--- src/rtl/dcj11_pkg.sv ---
// dcj11_pkg: shared definitions for the DCJ11-style DAL bus initiator.
//   - AIO cycle-type codes and bank-select codes
//   - bus master state enumeration
//   - AIO classification helpers and the high-address field encoder
`timescale 1ns/1ps
package dcj11_pkg;

  localparam logic [3:0] AIO_NIO        = 4'b1111;
  localparam logic [3:0] AIO_GP_READ    = 4'b1110;
  localparam logic [3:0] AIO_DATA_READ  = 4'b1001;
  localparam logic [3:0] AIO_GP_WRITE   = 4'b0101;
  localparam logic [3:0] AIO_BYTE_WRITE = 4'b0011;
  localparam logic [3:0] AIO_WORD_WRITE = 4'b0001;

  localparam logic [1:0] BS_MEM = 2'b00;
  localparam logic [1:0] BS_SYS = 2'b01;
  localparam logic [1:0] BS_EXT = 2'b10;
  localparam logic [1:0] BS_INT = 2'b11;

  typedef enum logic [2:0] {
    ST_IDLE,
    ST_A0,
    ST_A1,
    ST_AH,
    ST_STRB,
    ST_RD,
    ST_REC
  } state_t;

  // 1xxx except 1111 is a read of some flavour.
  function automatic logic is_read_code(input logic [3:0] aio);
    return aio[3] && (aio != AIO_NIO);
  endfunction

  // 0xx1 is a write; 0xx0 codes have no data transfer and run like NIO.
  function automatic logic is_write_code(input logic [3:0] aio);
    return !aio[3] && aio[0];
  endfunction

  function automatic logic is_gp_code(input logic [3:0] aio);
    return (aio == AIO_GP_READ) || (aio == AIO_GP_WRITE);
  endfunction

  // Second address phase: A21..A16 and BS scattered onto the DAL bit
  // positions the responder decodes; every other bit is driven low.
  function automatic logic [15:0] hi_addr_field(input logic [21:0] addr,
                                                input logic [1:0]  bs);
    logic [15:0] f;
    f     = '0;
    f[8]  = addr[21];
    f[0]  = addr[20];
    f[9]  = addr[19];
    f[10] = addr[18];
    f[11] = addr[17];
    f[12] = addr[16];
    f[6]  = bs[0];
    f[7]  = bs[1];
    return f;
  endfunction

endpackage

--- src/rtl/dcj11_bus_master.sv ---
// dcj11_bus_master: single-request initiator for the multiplexed DAL bus.
// Turns one command (AIO, BS, 22-bit address, write data) into the
// ALE / SCTL / BUFCTL sequence A0 -> A1 -> AH -> STRB -> [RD] -> REC.
// Ports:
//   clk_x3, rstb                 54 MHz clock, synchronous active-high reset
//   req_valid/req_ready          command handshake
//   req_aio/req_bs/req_addr/req_wdata  command fields
//   rsp_valid/rsp_rdata/rsp_nxm  one-cycle completion with read data / abort
//   ale_n/sctl_n/bufctl_n/aio_o  bus control
//   dal_o/dal_oe/dal_i           DAL drive, enable and sample
//   nxm_n/cont_n                 responder abort and wait-state inputs
`timescale 1ns/1ps
module dcj11_bus_master
  import dcj11_pkg::*;
#(
  parameter int unsigned ADDR_HOLD = 1,
  parameter int unsigned STRB_CYC  = 3,
  parameter int unsigned RECOV_CYC = 2,
  parameter int unsigned WAIT_MAX  = 255
) (
  input  logic        clk_x3,
  input  logic        rstb,
  input  logic        req_valid,
  output logic        req_ready,
  input  logic [3:0]  req_aio,
  input  logic [1:0]  req_bs,
  input  logic [21:0] req_addr,
  input  logic [15:0] req_wdata,
  output logic        rsp_valid,
  output logic [15:0] rsp_rdata,
  output logic        rsp_nxm,
  output logic        ale_n,
  output logic        sctl_n,
  output logic        bufctl_n,
  output logic [3:0]  aio_o,
  output logic [15:0] dal_o,
  output logic        dal_oe,
  input  logic [15:0] dal_i,
  input  logic        nxm_n,
  input  logic        cont_n
);

  localparam logic [15:0] AH_N   = 16'(ADDR_HOLD);
  localparam logic [15:0] STRB_N = 16'(STRB_CYC);
  localparam logic [15:0] REC_N  = 16'(RECOV_CYC);
  localparam logic [15:0] WAIT_N = 16'(WAIT_MAX);

  state_t      state;
  logic [3:0]  cmd_aio;
  logic [15:0] cmd_hi;     // pre-encoded high-address field
  logic [15:0] cmd_wdata;  // already byte-replicated for byte writes
  logic [15:0] cnt;        // phase length counter (AH, STRB, REC)
  logic [15:0] wait_cnt;   // cont_n-high cycles in the current strobe
  logic        strb_abort;
  logic        strb_done;

  // A wait cycle that brings the count to WAIT_MAX aborts like nxm.
  always_comb begin
    strb_abort = !nxm_n || (cont_n && ((wait_cnt + 16'd1) >= WAIT_N));
    strb_done  = !cont_n && (cnt >= STRB_N);
  end

  // Outputs are assigned on the edge that enters each state, so every
  // entry into REC repeats the same strobe-release block.
  always_ff @(posedge clk_x3) begin
    if (rstb) begin
      state     <= ST_IDLE;
      req_ready <= 1'b0;
      rsp_valid <= 1'b0;
      rsp_rdata <= '0;
      rsp_nxm   <= 1'b0;
      ale_n     <= 1'b1;
      sctl_n    <= 1'b1;
      bufctl_n  <= 1'b1;
      aio_o     <= '1;
      dal_o     <= '0;
      dal_oe    <= 1'b0;
      cmd_aio   <= '1;
      cmd_hi    <= '0;
      cmd_wdata <= '0;
      cnt       <= '0;
      wait_cnt  <= '0;
    end else begin
      rsp_valid <= 1'b0;
      rsp_nxm   <= 1'b0;
      unique case (state)
        ST_IDLE: begin
          if (req_valid && req_ready) begin
            cmd_aio   <= req_aio;
            cmd_hi    <= hi_addr_field(req_addr, req_bs);
            cmd_wdata <= (req_aio == AIO_BYTE_WRITE) ?
                         {req_wdata[7:0], req_wdata[7:0]} : req_wdata;
            req_ready <= 1'b0;
            rsp_rdata <= '0;
            ale_n     <= 1'b0;
            dal_oe    <= 1'b1;
            aio_o     <= req_aio;
            dal_o     <= is_gp_code(req_aio) ? {8'h00, req_addr[7:0]}
                                             : req_addr[15:0];
            state     <= ST_A0;
          end else begin
            req_ready <= 1'b1;
          end
        end

        ST_A0: begin
          dal_o <= cmd_hi;
          state <= ST_A1;
        end

        ST_A1: begin
          cnt   <= 16'd1;
          state <= ST_AH;
        end

        ST_AH: begin
          if (cnt >= AH_N) begin
            cnt      <= 16'd1;
            wait_cnt <= '0;
            if (is_write_code(cmd_aio)) begin
              sctl_n <= 1'b0;
              dal_o  <= cmd_wdata;
              state  <= ST_STRB;
            end else if (is_read_code(cmd_aio)) begin
              sctl_n   <= 1'b0;
              bufctl_n <= 1'b0;
              dal_oe   <= 1'b0;
              dal_o    <= '0;
              state    <= ST_STRB;
            end else begin
              ale_n     <= 1'b1;
              dal_oe    <= 1'b0;
              dal_o     <= '0;
              aio_o     <= '1;
              rsp_valid <= 1'b1;
              state     <= ST_REC;
            end
          end else begin
            cnt <= cnt + 16'd1;
          end
        end

        ST_STRB: begin
          if (strb_abort) begin
            ale_n     <= 1'b1;
            sctl_n    <= 1'b1;
            bufctl_n  <= 1'b1;
            dal_oe    <= 1'b0;
            dal_o     <= '0;
            aio_o     <= '1;
            rsp_valid <= 1'b1;
            rsp_nxm   <= 1'b1;
            rsp_rdata <= '0;
            cnt       <= 16'd1;
            state     <= ST_REC;
          end else if (strb_done) begin
            if (is_read_code(cmd_aio)) begin
              // bufctl_n stays low so the responder still drives DAL in RD
              sctl_n <= 1'b1;
              state  <= ST_RD;
            end else begin
              ale_n     <= 1'b1;
              sctl_n    <= 1'b1;
              bufctl_n  <= 1'b1;
              dal_oe    <= 1'b0;
              dal_o     <= '0;
              aio_o     <= '1;
              rsp_valid <= 1'b1;
              cnt       <= 16'd1;
              state     <= ST_REC;
            end
          end else begin
            if (cnt < STRB_N) cnt <= cnt + 16'd1;
            if (cont_n) wait_cnt <= wait_cnt + 16'd1;
          end
        end

        ST_RD: begin
          rsp_rdata <= dal_i;
          ale_n     <= 1'b1;
          sctl_n    <= 1'b1;
          bufctl_n  <= 1'b1;
          dal_oe    <= 1'b0;
          dal_o     <= '0;
          aio_o     <= '1;
          rsp_valid <= 1'b1;
          cnt       <= 16'd1;
          state     <= ST_REC;
        end

        ST_REC: begin
          if (cnt >= REC_N) begin
            req_ready <= 1'b1;
            state     <= ST_IDLE;
          end else begin
            cnt <= cnt + 16'd1;
          end
        end

        default: state <= ST_IDLE;
      endcase
    end
  end

endmodule

--- config.mk ---
export PLATFORM = ihp-sg13g2
export DESIGN_NAME = dcj11_bus_master
export DESIGN_NICKNAME = d
export VERILOG_FILES = /design/src/rtl/dcj11_pkg.sv /design/src/rtl/dcj11_bus_master.sv
export SDC_FILE = /design/constraint.sdc
export NUM_CORES = 1
export LEC_CHECK = 0
export ABC_AREA = 1
export BUFFER_PORTS_ARGS = -buffer_cell sg13g2_buf_2
export CAP_MARGIN = 10
export CORE_MARGIN = 22
export CORE_UTILIZATION = 31
export DETAILED_ROUTE_END_ITERATION = 8
export SLEW_MARGIN = 20
export SYNTH_ARGS = -nofsm -noshare
export SYNTH_HDL_FRONTEND = slang
export SYNTH_SLANG_ARGS = --single-unit
--- constraint.sdc ---
create_clock -name clk_x3 -period 2.2 [get_ports clk_x3]
set_input_delay 0.33 -clock clk_x3 [delete_from_list [all_inputs] [get_ports clk_x3]]
set_output_delay 0.33 -clock clk_x3 [all_outputs]
set_load 0.01 [all_outputs]
# Yosys cells after proc, flatten, opt, wreduce, memory -nomap -nowiden
# Index checks and enable logic that the tools add are counted.
# Widths: inputs -> output; s select.
[classes]
addsub = 2
n_lt_le_gt_ge = 5
mux = 76
eq_ne = 25
bitwise = 1
reduce_logical = 31
[op_table]
columns = ["cell", "n"]
rows = [
  ["$mux 16", 20],
  ["$pmux 16 s5", 1],
  ["$pmux 16 s4", 1],
  ["$pmux 16 s3", 1],
  ["$add 16x1->16 const B", 2],
  ["$ge 16x2->1 const B", 2],
  ["$pmux 16 s2", 1],
  ["$mux 1", 30],
  ["$mux 4", 6],
  ["$pmux 3 s7", 1],
  ["$ne 2x2->1 const B", 10],
  ["$ge 16x1->1 const B", 1],
  ["$ge 16x8->1 const B", 1],
  ["$lt 16x2->1 const B", 1],
  ["$pmux 4 s4", 1],
  ["$mux 3", 5],
  ["$reduce_and 5->1", 3],
  ["$ne 4x4->1 const B", 3],
  ["$reduce_and 4->1", 3],
  ["$reduce_and 6->1", 2],
  ["$eq 3x3->1 const B", 3],
  ["$ne 3x3->1 const B", 3],
  ["$pmux 1 s3", 3],
  ["$pmux 1 s4", 2],
  ["other kinds (19)", 34],
]
[totals]
out_inout_bits = 43
elab_cells = 156
regBits = 106

# Longest topological paths before layout
# Gate-level depths: netlist of run 1.
[logic_depth]
ltp_word = 6
mapped_depth = 22

# Least setup slack after synthesis of run 1
# Ideal clock, no wire load.
[synth_timing]
kind = "reg2reg"
start = "register wait_cnt[1]"
end = "register dal_o[8]"
required_ps = 2082
arrival_time_ps = 1827
path_stages_with_launch = 18
setup_slack_ps = 254
period_less_slack_ps = 1946
path_cell_list = "dfrbpq_1 nand2_2 nor2_2 nand4_1 nor3_2 nand4_1 nor3_2 xnor2_1 nand3_1 nand2_2 nand4_1 nand2_2 nor2b_2 buf_8 buf_8 nand3_1 nand2_2 nor2b_2"
[synth_via]
elab_chain_cells = 6
word_cells_on_any_way = 9
[synth_lines]
columns = ["item", "line", "rtl"]
rows = [
  ["start: declaration", "dcj11_bus_master.sv:53", "logic [15:0] wait_cnt;"],
  ["start signal: assignment", "dcj11_bus_master.sv:174", "if (cont_n) wait_cnt <= wait_cnt + 16'd1;"],
  ["$add 16x1->16 (*)", "dcj11_bus_master.sv:59", "strb_abort = !nxm_n || (cont_n && ((wait_cnt + 16'd1) >= WAIT_N));"],
  ["$ge 16x8->1 (*)", "dcj11_bus_master.sv:59", ""],
  ["$logic_and 1x1->1 (*)", "dcj11_bus_master.sv:59", ""],
  ["$logic_or 1x1->1 (*)", "dcj11_bus_master.sv:59", ""],
  ["$ne 3x3->1 (no line) / $mux 16 (equally long branches)", "--", ""],
  ["$reduce_and 5->1 (no line) / $pmux 16 s5 (equally long branches)", "--", ""],
  ["end signal: assignment", "dcj11_bus_master.sv:98", "dal_o <= is_gp_code(req_aio) ? {8'h00, req_addr[7:0]}"],
  ["end signal: assignment", "dcj11_bus_master.sv:107", "dal_o <= cmd_hi;"],
  ["end signal: assignment", "dcj11_bus_master.sv:122", "dal_o <= cmd_wdata;"],
  ["end: declaration", "dcj11_bus_master.sv:36", "output logic [15:0] dal_o,"],
]
# Mark *: on every way between the ends. The rest lies on a longest branch, timed or not.
# A chain may end at the register's enable or synchronous reset.

# Worst setup path after layout of run 1
[layout_timing]
start = "register wait_cnt[0]"
end = "register dal_o[12]"
# Same word-level chain as after synthesis.

==> flow_metrics.env, run 1 <==
export IMPL_crit_path_start_kind="register"
export IMPL_slew_headroom=0.834
export IMPL_dr_total_vias=4815
export IMPL_gp_congestion=0.548
export IMPL_die_w_um=223
export IMPL_place_inst=872
export IMPL_utilization=0.403
export IMPL_antenna_cells=0
export IMPL_worstPathRequired_ns=2.37
export IMPL_p_total_mw=6.70
export IMPL_cts_tree="built"
export IMPL_p_int_mw=5.06
export IMPL_first_global_vias=5013
export IMPL_worst_setup_path_end_kind="register"
export IMPL_n_fill_cell=2011
export IMPL_detail_route_iter0_violations=198
export IMPL_clk_pin_slew_ns=0.03
export IMPL_yosysSeqAreaShare=0.524
export IMPL_cts_max_level=4
export IMPL_p_seq_frac=0.483
export IMPL_synthesis_area_um2=9900
export IMPL_cts_root_buf="buf_8"
export IMPL_drt_pass1_iterations=4
export IMPL_regArea_um2=5200
export IMPL_synth_warnings=1
export IMPL_drv_fanout=1
export IMPL_io_pins=108
export IMPL_p_per_area_nw_per_um2=524
export IMPL_peakVddDrop_v=0.00904
export IMPL_route_detailed_drc=0
export IMPL_die_y_um=223
export IMPL_avgSynthCellArea_um2=15.5
export IMPL_antenna_found_initial=0
export IMPL_violations="max-fanout violations"
export IMPL_die_area_um2=49600
export IMPL_status="finished with violations"
export IMPL_hold_class="input port to register"
export IMPL_area_growth_pct=29.1
export IMPL_place_hpwl_mm=17.5
export IMPL_period_share=0.975
export IMPL_clock_fmax_ghz=0.466
export IMPL_num_tap_cells=0
export IMPL_yosysUniqueCellTypes=29
export IMPL_tightest_slew_ns=0.415
export IMPL_grt_total_usage=0.0593
export IMPL_setup_viol=0
export IMPL_drive_gt1_frac=0.209
export IMPL_min_period_ns=2.14
export IMPL_rsz0062_at_grt="true"
export IMPL_grt_pass1_wl_mm=32.9
export IMPL_nets=966
export IMPL_critPathArrivalTime_ns=2.32
export IMPL_ctsHoldBuffers=0
export IMPL_tritoncts_num_buffers=17
export IMPL_p_comb_frac=0.270
export IMPL_ys_top_cells_by_area="dfrbpq_1, a21oi_1, nand2_1"
export IMPL_synth_top_area_cell="dfrbpq_1"
export IMPL_multi_input_area_um2=4100
export IMPL_skew_ns=0.00446
export IMPL_cp_max_fo=8
export IMPL_row_count=47
export IMPL_coreArea_um2=31700
export IMPL_pwr_share_clk=0.247
export IMPL_synth_cells=641
export IMPL_timing_final_max_slew_violations=0
export IMPL_switching_share=0.244
export IMPL_instances_no_fill=905
export IMPL_fin_hold_ws_ns=0.210
export IMPL_grt_max_degree=17
export IMPL_hold_violations=0
export IMPL_routedWlPerCell_um=24.1
export IMPL_grt_ovfl_total=0
export IMPL_p_leak_nw=1240
export IMPL_postRouteAntennaNets=0
export IMPL_yosysTopAreaCellShare=0.524
export IMPL_ys_ff_latch=106
export IMPL_cap_viol_max_count=0
export IMPL_initial_core_util=0.312
export IMPL_clock_sinks=106
export IMPL_cts_buffer_depth=2
export IMPL_p_switching_mw=1.63
export IMPL_insertion_delay_ns=0.30
export IMPL_numPortBuffers=107
export IMPL_fin_tns_setup_ns=0
export IMPL_wl_mm=21.8
export IMPL_critPathKind="register to register"
export IMPL_vias_per_cell=5.32
[layout make-up]
cell class | instances | area share
clock buffer | 17 | 0.0586
clock inverter | 6 | 0.00255
inverter | 65 | 0.0278
multi-input combinational | 436 | 0.320
sequential | 106 | 0.407
tie | 106 | 0.0602
timing repair buffer | 169 | 0.124
[per-layer routing]
metal,routed length [µm],global-route usage,vias up
Metal2,11400,0.143,2091
Metal1,-,-,2636
Metal3,10000,0.0991,88
Metal5,0,0,-
Metal4,422,0,0
[sequential cells by signal (all words and copies together) (netlist names)]
name / flops
cmd_wdata: 16
cnt: 16
dal_o: 16
rsp_rdata: 16
wait_cnt: 16
cmd_hi: 8
aio_o: 4
cmd_aio: 4
state: 3
ale_n: 1
bufctl_n: 1
dal_oe: 1
req_ready: 1
rsp_nxm: 1
rsp_valid: 1
sctl_n: 1
[cells in the mapped netlist (all sizes together)]
cell type / number
nand3b: 3
nand3: 33
tiehi: 1
dfrbpq: 106
nor4: 1
nor3: 25
a21o: 1
nor2: 45
o21ai: 50
xnor2: 7
and2: 3
a22oi: 12
a221oi: 12
buf: 33
nand2: 95
nor2b: 33
and3: 12
inv: 65
nand4: 7
nand2b: 24
a21oi: 73
[power by group through the flow]
| stage | Sequential, mW | Combinational [mW] | Clock, mW |
|---|---|---|---|
| 4_1_cts | 3.24 | 1.69 | 1.69 |
| 3_3_place_gp | 3.26 | 1.67 | 0 |
| 5_1_grt | 3.27 | 2.00 | 1.76 |
| 2_1_floorplan | 3.25 | 1.12 | 0 |
| 3_5_place_dp | 3.26 | 1.68 | 0 |
| 6_report | 3.23 | 1.81 | 1.66 |
[stage by stage]
stage | setup slack (ns) | instance area, µm²
floorplan | 0.254 | 10700
global placement | 0.0853 | 11800
detailed placement | -0.0206 | 11800
CTS | 0.0328 | 12600
global route | -0.111 | 12800
finish | 0.0556 | 12800
[worst paths after layout]
kind | startpoint | to | slack [ns] | cells after the start
worst max register to register | wait_cnt[0]$_SDFFE_PP0P_ | dal_o[12]$_SDFFE_PP0P_ | 0.06 | 17
worst min register to register | cnt[13]$_SDFFE_PP0P_ | cnt[13]$_SDFFE_PP0P_ | 0.28 | 1
worst min-delay path | dal_i[5] | rsp_rdata[5]$_SDFFE_PP0P_ | 0.21 | 3
worst max-delay path | wait_cnt[0]$_SDFFE_PP0P_ | dal_o[12]$_SDFFE_PP0P_ | 0.06 | 17
[kinds of logic (layout without fill, tap and decap cells)]
group                  count (synthesis)  after routing  share of synthesized area
AND/OR/NAND/NOR                      281            281                      0.254
AO/OA/AOI/OAI                        148            148                      0.145
flip-flops                           106            106                      0.524
buffers and inverters                 98            257                     0.0658
XOR/XNOR                               7              7                     0.0103
other                                  1            106                   0.000733
[what timing repair did]
item / CTS / global route
pin swaps: 1 / 9
endpoints found under the setup margin: 7 / 67
resized for setup: 0 / 33
setup buffers: 1 / 11
[cells in the final DEF (no fill, tap or decap), types with 3 or more instances in the layout]
cell type / n
buf_2: 111
tiehi: 106
dfrbpq_1: 102
nand2_1: 77
a21oi_1: 72
inv_1: 70
o21ai_1: 50
buf_1: 48
nor2_1: 41
nand3_1: 33
nor2b_1: 23
nor3_1: 22
nand2_2: 18
buf_16: 17
nand2b_1: 14
a221oi_1: 12
a22oi_1: 12
and3_1: 12
nor2b_2: 10
nand2b_2: 10
nand4_1: 7
xnor2_1: 7
buf_8: 7
nor2_2: 4
dfrbpq_2: 4
nor3_2: 3
and2_1: 3
nand3b_1: 3
buf_4: 3
[worst max-delay path: stages, from the launching register on]
cell      delay, ns
dfrbpq_2       0.19
nand2_2        0.08
nor2_2         0.08
nand4_1        0.18
nor3_2         0.16
nand4_1        0.11
buf_2          0.11
nor3_2         0.14
xnor2_1        0.13
nand3_1        0.12
nand2_2        0.07
nand4_1        0.14
nor2b_2        0.16
buf_8          0.09
buf_16         0.07
nand3_1        0.04
nand2_1        0.07
nor2b_1        0.07
(Power assumes the default switching activity.)
==> run 2: changes to the inputs <==
--- a/config.mk
+++ b/config.mk
@@ -8,6 +8,7 @@
 export ABC_AREA = 1
 export BUFFER_PORTS_ARGS = -buffer_cell sg13g2_buf_2
 export CAP_MARGIN = 10
+export CORE_ASPECT_RATIO = 1.2
 export CORE_MARGIN = 22
 export CORE_UTILIZATION = 31
 export DETAILED_ROUTE_END_ITERATION = 8
==> constraint.sdc (replaced) <==
create_clock -name clk_x3 -period 2.2 [get_ports clk_x3]
set_input_delay 0.44 -clock clk_x3 [delete_from_list [all_inputs] [get_ports clk_x3]]
set_output_delay 0.44 -clock clk_x3 [all_outputs]
set_load 0.01 [all_outputs]
==> run 2 against run 1 <==
Against the previous run: count of clock-buffer cells in the layout unchanged; final cell count increased by 0.88%; critical path depth increased by 1; die area increased by 0.13%; first-iteration DRC count increased by 27%; clock power about the same; combinational power increased by 4%; the run still ends with max-fanout violations unresolved; fmax increased by 0.66%.
==> flow_metrics.env, run 2 (synthesis gave the netlist of run 1 again) <==
export IMPL_die_area_um2=49700
export IMPL_route_detailed_drc=0
export IMPL_place_inst=873
export IMPL_drive_gt1_frac=0.232
export IMPL_critPathArrivalTime_ns=2.31
export IMPL_postRouteAntennaNets=0
export IMPL_whs_endpoint="cnt[10]$_SDFFE_PP0P_"
export IMPL_nets=974
export IMPL_worstPathRequired_ns=2.38
export IMPL_rsz0062_at_grt="true"
export IMPL_num_tap_cells=0
export IMPL_utilization=0.414
export IMPL_peakVddDrop_v=0.00520
export IMPL_crit_chain="nand2_2 > nor2_2 > nand4_1 > nor3_2 > nand4_1 > buf_2 > nor3_2 > xnor2_1 > nand3_1 > nand2_2 > nand4_1 > nand2_2 > nor2b_2 > buf_8 > buf_8 > nand3_1 > nand2_1 > nor2b_1"
export IMPL_grt_max_degree=17
export IMPL_antenna_cells=0
export IMPL_clk_pin_slew_ns=0.03
export IMPL_dr_total_vias=4961
export IMPL_detail_route_iter0_violations=252
export IMPL_area_growth_pct=31.0
export IMPL_grt_total_usage=0.0568
export IMPL_cts_tree="built"
export IMPL_coreArea_um2=31400
export IMPL_timing_final_max_slew_violations=0
export IMPL_final_cell_mix="buf_2, tiehi, dfrbpq_1"
export IMPL_setup_viol=0
export IMPL_drt_pass1_iterations=4
export IMPL_r2r_end="dal_o[15]$_SDFFE_PP0P_"
export IMPL_violations="max-fanout violations"
export IMPL_routedWlPerCell_um=23.8
export IMPL_antenna_found_initial=0
export IMPL_critPathKind="register to register"
export IMPL_clock_fmax_ghz=0.469
export IMPL_r2r_start="wait_cnt[0]$_SDFFE_PP0P_"
export IMPL_r2r_cells=18
export IMPL_numPortBuffers=107
export IMPL_p_leak_nw=1220
export IMPL_die_w_um=207
export IMPL_place_hpwl_mm=17.4
export IMPL_first_global_vias=4998
export IMPL_crit_path_start_kind="register"
export IMPL_worstHoldPathCells=2
export IMPL_grt_ovfl_total=0
export IMPL_min_period_ns=2.13
export IMPL_critPathMaxStageDelay_ns=0.20
export IMPL_n_fill_cell=1967
export IMPL_final_common_cell="buf_2"
export IMPL_ctsHoldBuffers=0
export IMPL_cts_max_level=4
export IMPL_hold_class="register to register"
export IMPL_instances_no_fill=913
export IMPL_insertion_delay_ns=0.30
export IMPL_clock_sinks=106
export IMPL_io_pins=108
export IMPL_cts_buffer_depth=2
export IMPL_drv_fanout=1
export IMPL_tightest_slew_ns=0.364
export IMPL_cts_root_buf="buf_8"
export IMPL_p_per_area_nw_per_um2=522
export IMPL_reg2reg_slack_ns=0.07
export IMPL_gp_congestion=0.521
export IMPL_cp_max_fo=8
export IMPL_hold_violations=0
export IMPL_initial_core_util=0.316
export IMPL_wl_mm=21.7
export IMPL_hp_start="cnt[10]$_SDFFE_PP0P_"
export IMPL_die_y_um=240
export IMPL_slowest_stage="dfrbpq_2"
export IMPL_worst_setup_path_end_kind="register"
export IMPL_period_share=0.968
export IMPL_vias_per_cell=5.43
export IMPL_slew_headroom=0.855
export IMPL_skew_ns=0.00480
export IMPL_tritoncts_num_buffers=17
export IMPL_grt_pass1_wl_mm=32.1
export IMPL_row_count=51
export IMPL_cap_viol_max_count=0
export IMPL_status="finished with violations"
run 2: what timing repair did:
item	in CTS	in global routing
pin swaps	1	14
setup buffers	1	16
endpoints found under the setup margin	4	75
resized for setup	0	63
run 2: per-stage QoR:
stage          setup TNS (ns)  hold WS, ns  power, mW  worst slack, ns  cell area (µm²)
3_5_place_dp                0        0.274       4.89          0.00467            11700
4_1_cts                     0        0.283       6.58           0.0221            12500
3_3_place_gp                0        0.269       4.88           0.0822            11700
5_1_grt                 -3.18        0.292       7.09           -0.114            13000
6_report                    0        0.278       6.77           0.0697            13000
2_1_floorplan               0        0.258       4.37            0.254            10700
run 2: report_power, final:
part / switching (mW) / total [mW] / internal [mW]
logic: 0.961 / 1.88 / 0.918
registers: 0.134 / 3.23 / 3.10
clock network: 0.565 / 1.66 / 1.10
run 2: layout make-up:
class | count | area (µm²) | share of cell area
clock buffer | 17 | 749 | 0.0577
timing repair buffer | 177 | 1670 | 0.129
inverter | 65 | 359 | 0.0277
sequential | 106 | 5200 | 0.401
multi-input combinational | 436 | 4200 | 0.323
clock inverter | 6 | 32.7 | 0.00252
tie | 106 | 769 | 0.0593
run 2: worst max-delay path by stage:
| stage | slack (ns) | end | depth (start not counted) | startpoint |
|---|---|---|---|---|
| 3_3_place_gp | 0.08 | cnt[11]$_SDFFE_PP0P_ | 16 | wait_cnt[1]$_SDFFE_PP0P_ |
| 5_1_grt | -0.11 | dal_o[15]$_SDFFE_PP0P_ | 18 | wait_cnt[0]$_SDFFE_PP0P_ |
| 2_1_floorplan | 0.25 | dal_o[8]$_SDFFE_PP0P_ | 17 | wait_cnt[1]$_SDFFE_PP0P_ |
| 6_report | 0.07 | dal_o[15]$_SDFFE_PP0P_ | 18 | wait_cnt[0]$_SDFFE_PP0P_ |
| 3_5_place_dp | 0.005 | wait_cnt[7]$_SDFFE_PP0P_ | 15 | wait_cnt[1]$_SDFFE_PP0P_ |
| 4_1_cts | 0.02 | cnt[11]$_SDFFE_PP0P_ | 20 | wait_cnt[1]$_SDFFE_PP0P_ |
run 2: critical path, delay by kind of cell (launching register included):
kind          cells  cell delay (ns)
xor+xnor          1             0.14
buf+inv           3             0.29
flops             1             0.20
simple gates     14             1.39
run 2: per-layer routing:
layer,vias to the layer above,GRT usage,routed length [µm]
Metal1,2653,-,-
Metal2,2173,0.143,11800
Metal3,128,0.0854,8840
Metal4,7,0.00520,1070
Metal5,-,0,76
==> run 3: changes to the inputs <==
--- a/config.mk
+++ b/config.mk
@@ -12,6 +12,7 @@
 export CORE_MARGIN = 22
 export CORE_UTILIZATION = 31
 export DETAILED_ROUTE_END_ITERATION = 8
+export PLACE_DENSITY = 0.46
 export SLEW_MARGIN = 20
 export SYNTH_ARGS = -nofsm -noshare
 export SYNTH_HDL_FRONTEND = slang
==> run 3 against run 2 <==
Against the previous run: the run still ends with max-fanout violations unresolved; hold slack improved by 0.0047 ns; global-route usage rose by 0.49 points; die area did not move; largest power group unchanged; sequential share of layout area barely moved; clock power barely moved; non-clock buffer count rose by 1; critical path depth fell by 1; combinational power rose by 2%; first-iteration DRC count fell by 9.1%.
==> flow_metrics.env, run 3 (synthesis gave the netlist of run 1 again) <==
export IMPL_grt_max_degree=17
export IMPL_clk_pin_slew_ns=0.03
export IMPL_cts_tree="built"
export IMPL_p_per_area_nw_per_um2=527
export IMPL_antenna_cells=0
export IMPL_fin_hold_ws_ns=0.282
export IMPL_slowest_stage="dfrbpq_1"
export IMPL_peakVddDrop_v=0.0111
export IMPL_numPortBuffers=107
export IMPL_hold_class="register to register"
export IMPL_nets=975
export IMPL_io_pins=108
export IMPL_critPathKind="register to register"
export IMPL_worstPathRequired_ns=2.38
export IMPL_cts_buffer_depth=2
export IMPL_grt_ovfl_total=0
export IMPL_period_share=0.963
export IMPL_critPathMaxStageDelay_ns=0.19
export IMPL_insertion_delay_ns=0.30
export IMPL_fin_area_um2=13000
export IMPL_antenna_found_initial=0
export IMPL_timing_final_max_slew_violations=0
export IMPL_min_period_ns=2.12
export IMPL_cap_viol_max_count=0
export IMPL_crit_start="wait_cnt[3]$_SDFFE_PP0P_"
export IMPL_crit_chain="nand2_2 > nor2_2 > nand4_1 > nor3_2 > nand4_1 > buf_2 > nor3_2 > xnor2_1 > nand3_1 > nand2_2 > nand4_1 > nand2_2 > nor2b_2 > buf_2 > nand3_1 > nand2_1 > nor2b_1"
export IMPL_r2r_cells=17
export IMPL_route_detailed_drc=0
export IMPL_setup_viol=0
export IMPL_place_hpwl_mm=18.3
export IMPL_n_fill_cell=2003
export IMPL_die_w_um=207
export IMPL_gp_congestion=0.532
export IMPL_hold_violations=0
export IMPL_tightest_slew_ns=0.401
export IMPL_drive_gt1_frac=0.239
export IMPL_area_growth_pct=31.0
export IMPL_postRouteAntennaNets=0
export IMPL_dr_total_vias=4919
export IMPL_vias_per_cell=5.38
export IMPL_violations="max-fanout violations"
export IMPL_critPathArrivalTime_ns=2.30
export IMPL_row_count=51
export IMPL_worst_setup_path_end_kind="register"
export IMPL_cp_max_fo=5
export IMPL_initial_core_util=0.316
export IMPL_cts_max_level=4
export IMPL_num_tap_cells=0
export IMPL_worstHoldPathCells=2
export IMPL_skew_ns=0.00429
export IMPL_grt_pass1_wl_mm=34.3
export IMPL_drt_pass1_iterations=6
export IMPL_detail_route_iter0_violations=229
export IMPL_place_area_um2=11800
export IMPL_clock_sinks=106
export IMPL_p_leak_nw=1210
export IMPL_cts_root_buf="buf_8"
export IMPL_crit_path_start_kind="register"
export IMPL_grt_total_usage=0.0617
export IMPL_drv_fanout=1
export IMPL_final_cell_mix="buf_2, tiehi, dfrbpq_1"
export IMPL_hp_start="cnt[5]$_SDFFE_PP0P_"
export IMPL_rsz0062_at_grt="true"
export IMPL_r2r_start="wait_cnt[3]$_SDFFE_PP0P_"
export IMPL_final_common_cell="buf_2"
export IMPL_die_area_um2=49700
export IMPL_clock_fmax_ghz=0.472
export IMPL_slew_headroom=0.840
export IMPL_tritoncts_num_buffers=17
export IMPL_routedWlPerCell_um=25.0
export IMPL_status="finished with violations"
export IMPL_p_total_mw=6.83
export IMPL_coreArea_um2=31400
export IMPL_wl_mm=22.9
export IMPL_first_global_vias=4987
export IMPL_die_y_um=240
==> run 3: cell count changes in the layout (fill, tap and decap cells not counted), moves of 5 or more <==
cell,previous run,this run
a21oi_1,67,59
a21oi_2,6,14
nor2_1,36,41
nor2_2,9,4
==> run 3: critical path: cells and delay by family, from the launching register on <==
kind | cells | cell delay [ns]
xor gates and xnor gates | 1 | 0.13
buffers and inverters | 2 | 0.21
and+or+nand+nor | 14 | 1.45
DFF | 1 | 0.19
==> run 3: metrics by stage <==
| step | TNS, ns | instances | utilization | setup slack [ns] |
|---|---|---|---|---|
| 6_report | 0 | 914 | 0.414 | 0.0820 |
| 3_3_place_gp | 0 | 876 | 0.376 | 0.114 |
| 3_5_place_dp | 0 | 876 | 0.376 | 0.0700 |
| 5_1_grt | -3.44 | 914 | 0.414 | -0.115 |
| 2_1_floorplan | 0 | 746 | - | 0.254 |
| 4_1_cts | 0 | 899 | 0.401 | 0.0493 |
==> run 3: worst paths after layout <==
kind | slack [ns] | end
max | 0.08 | dal_o[13]$_SDFFE_PP0P_
min | 0.28 | cnt[5]$_SDFFE_PP0P_
max reg2reg | 0.08 | dal_o[13]$_SDFFE_PP0P_
min reg2reg | 0.28 | cnt[5]$_SDFFE_PP0P_
==> run 3: final cells by class <==
class / instances / area, µm² / share of cell area
Timing Repair Buffer: 178 / 1660 / 0.128
Tie cell: 106 / 769 / 0.0593
Clock buffer: 17 / 749 / 0.0577
Inverter: 65 / 361 / 0.0278
Sequential cell: 106 / 5200 / 0.400
Multi-Input combinational cell: 436 / 4210 / 0.324
Clock inverter: 6 / 32.7 / 0.00252
==> run 3: what timing repair did <==
item,4_1_cts,5_1_grt
endpoints found under the setup margin,0,72
hold buffers,0,0
gates resized for setup,0,64
setup buffers,0,15
==> run 3: power breakdown <==
group          internal [mW]  switching (mW)  total, mW
clock                   1.10           0.573       1.67
combinational          0.923           0.993       1.92
sequential              3.10           0.150       3.25
==> run 3: per-layer routing <==
metal | global-route usage | vias to the layer above | wire length (µm)
Metal5 | 0 | - | 1
Metal4 | 0.00114 | 2 | 502
Metal1 | - | 2655 | -
Metal3 | 0.0915 | 88 | 9400
Metal2 | 0.161 | 2174 | 13000
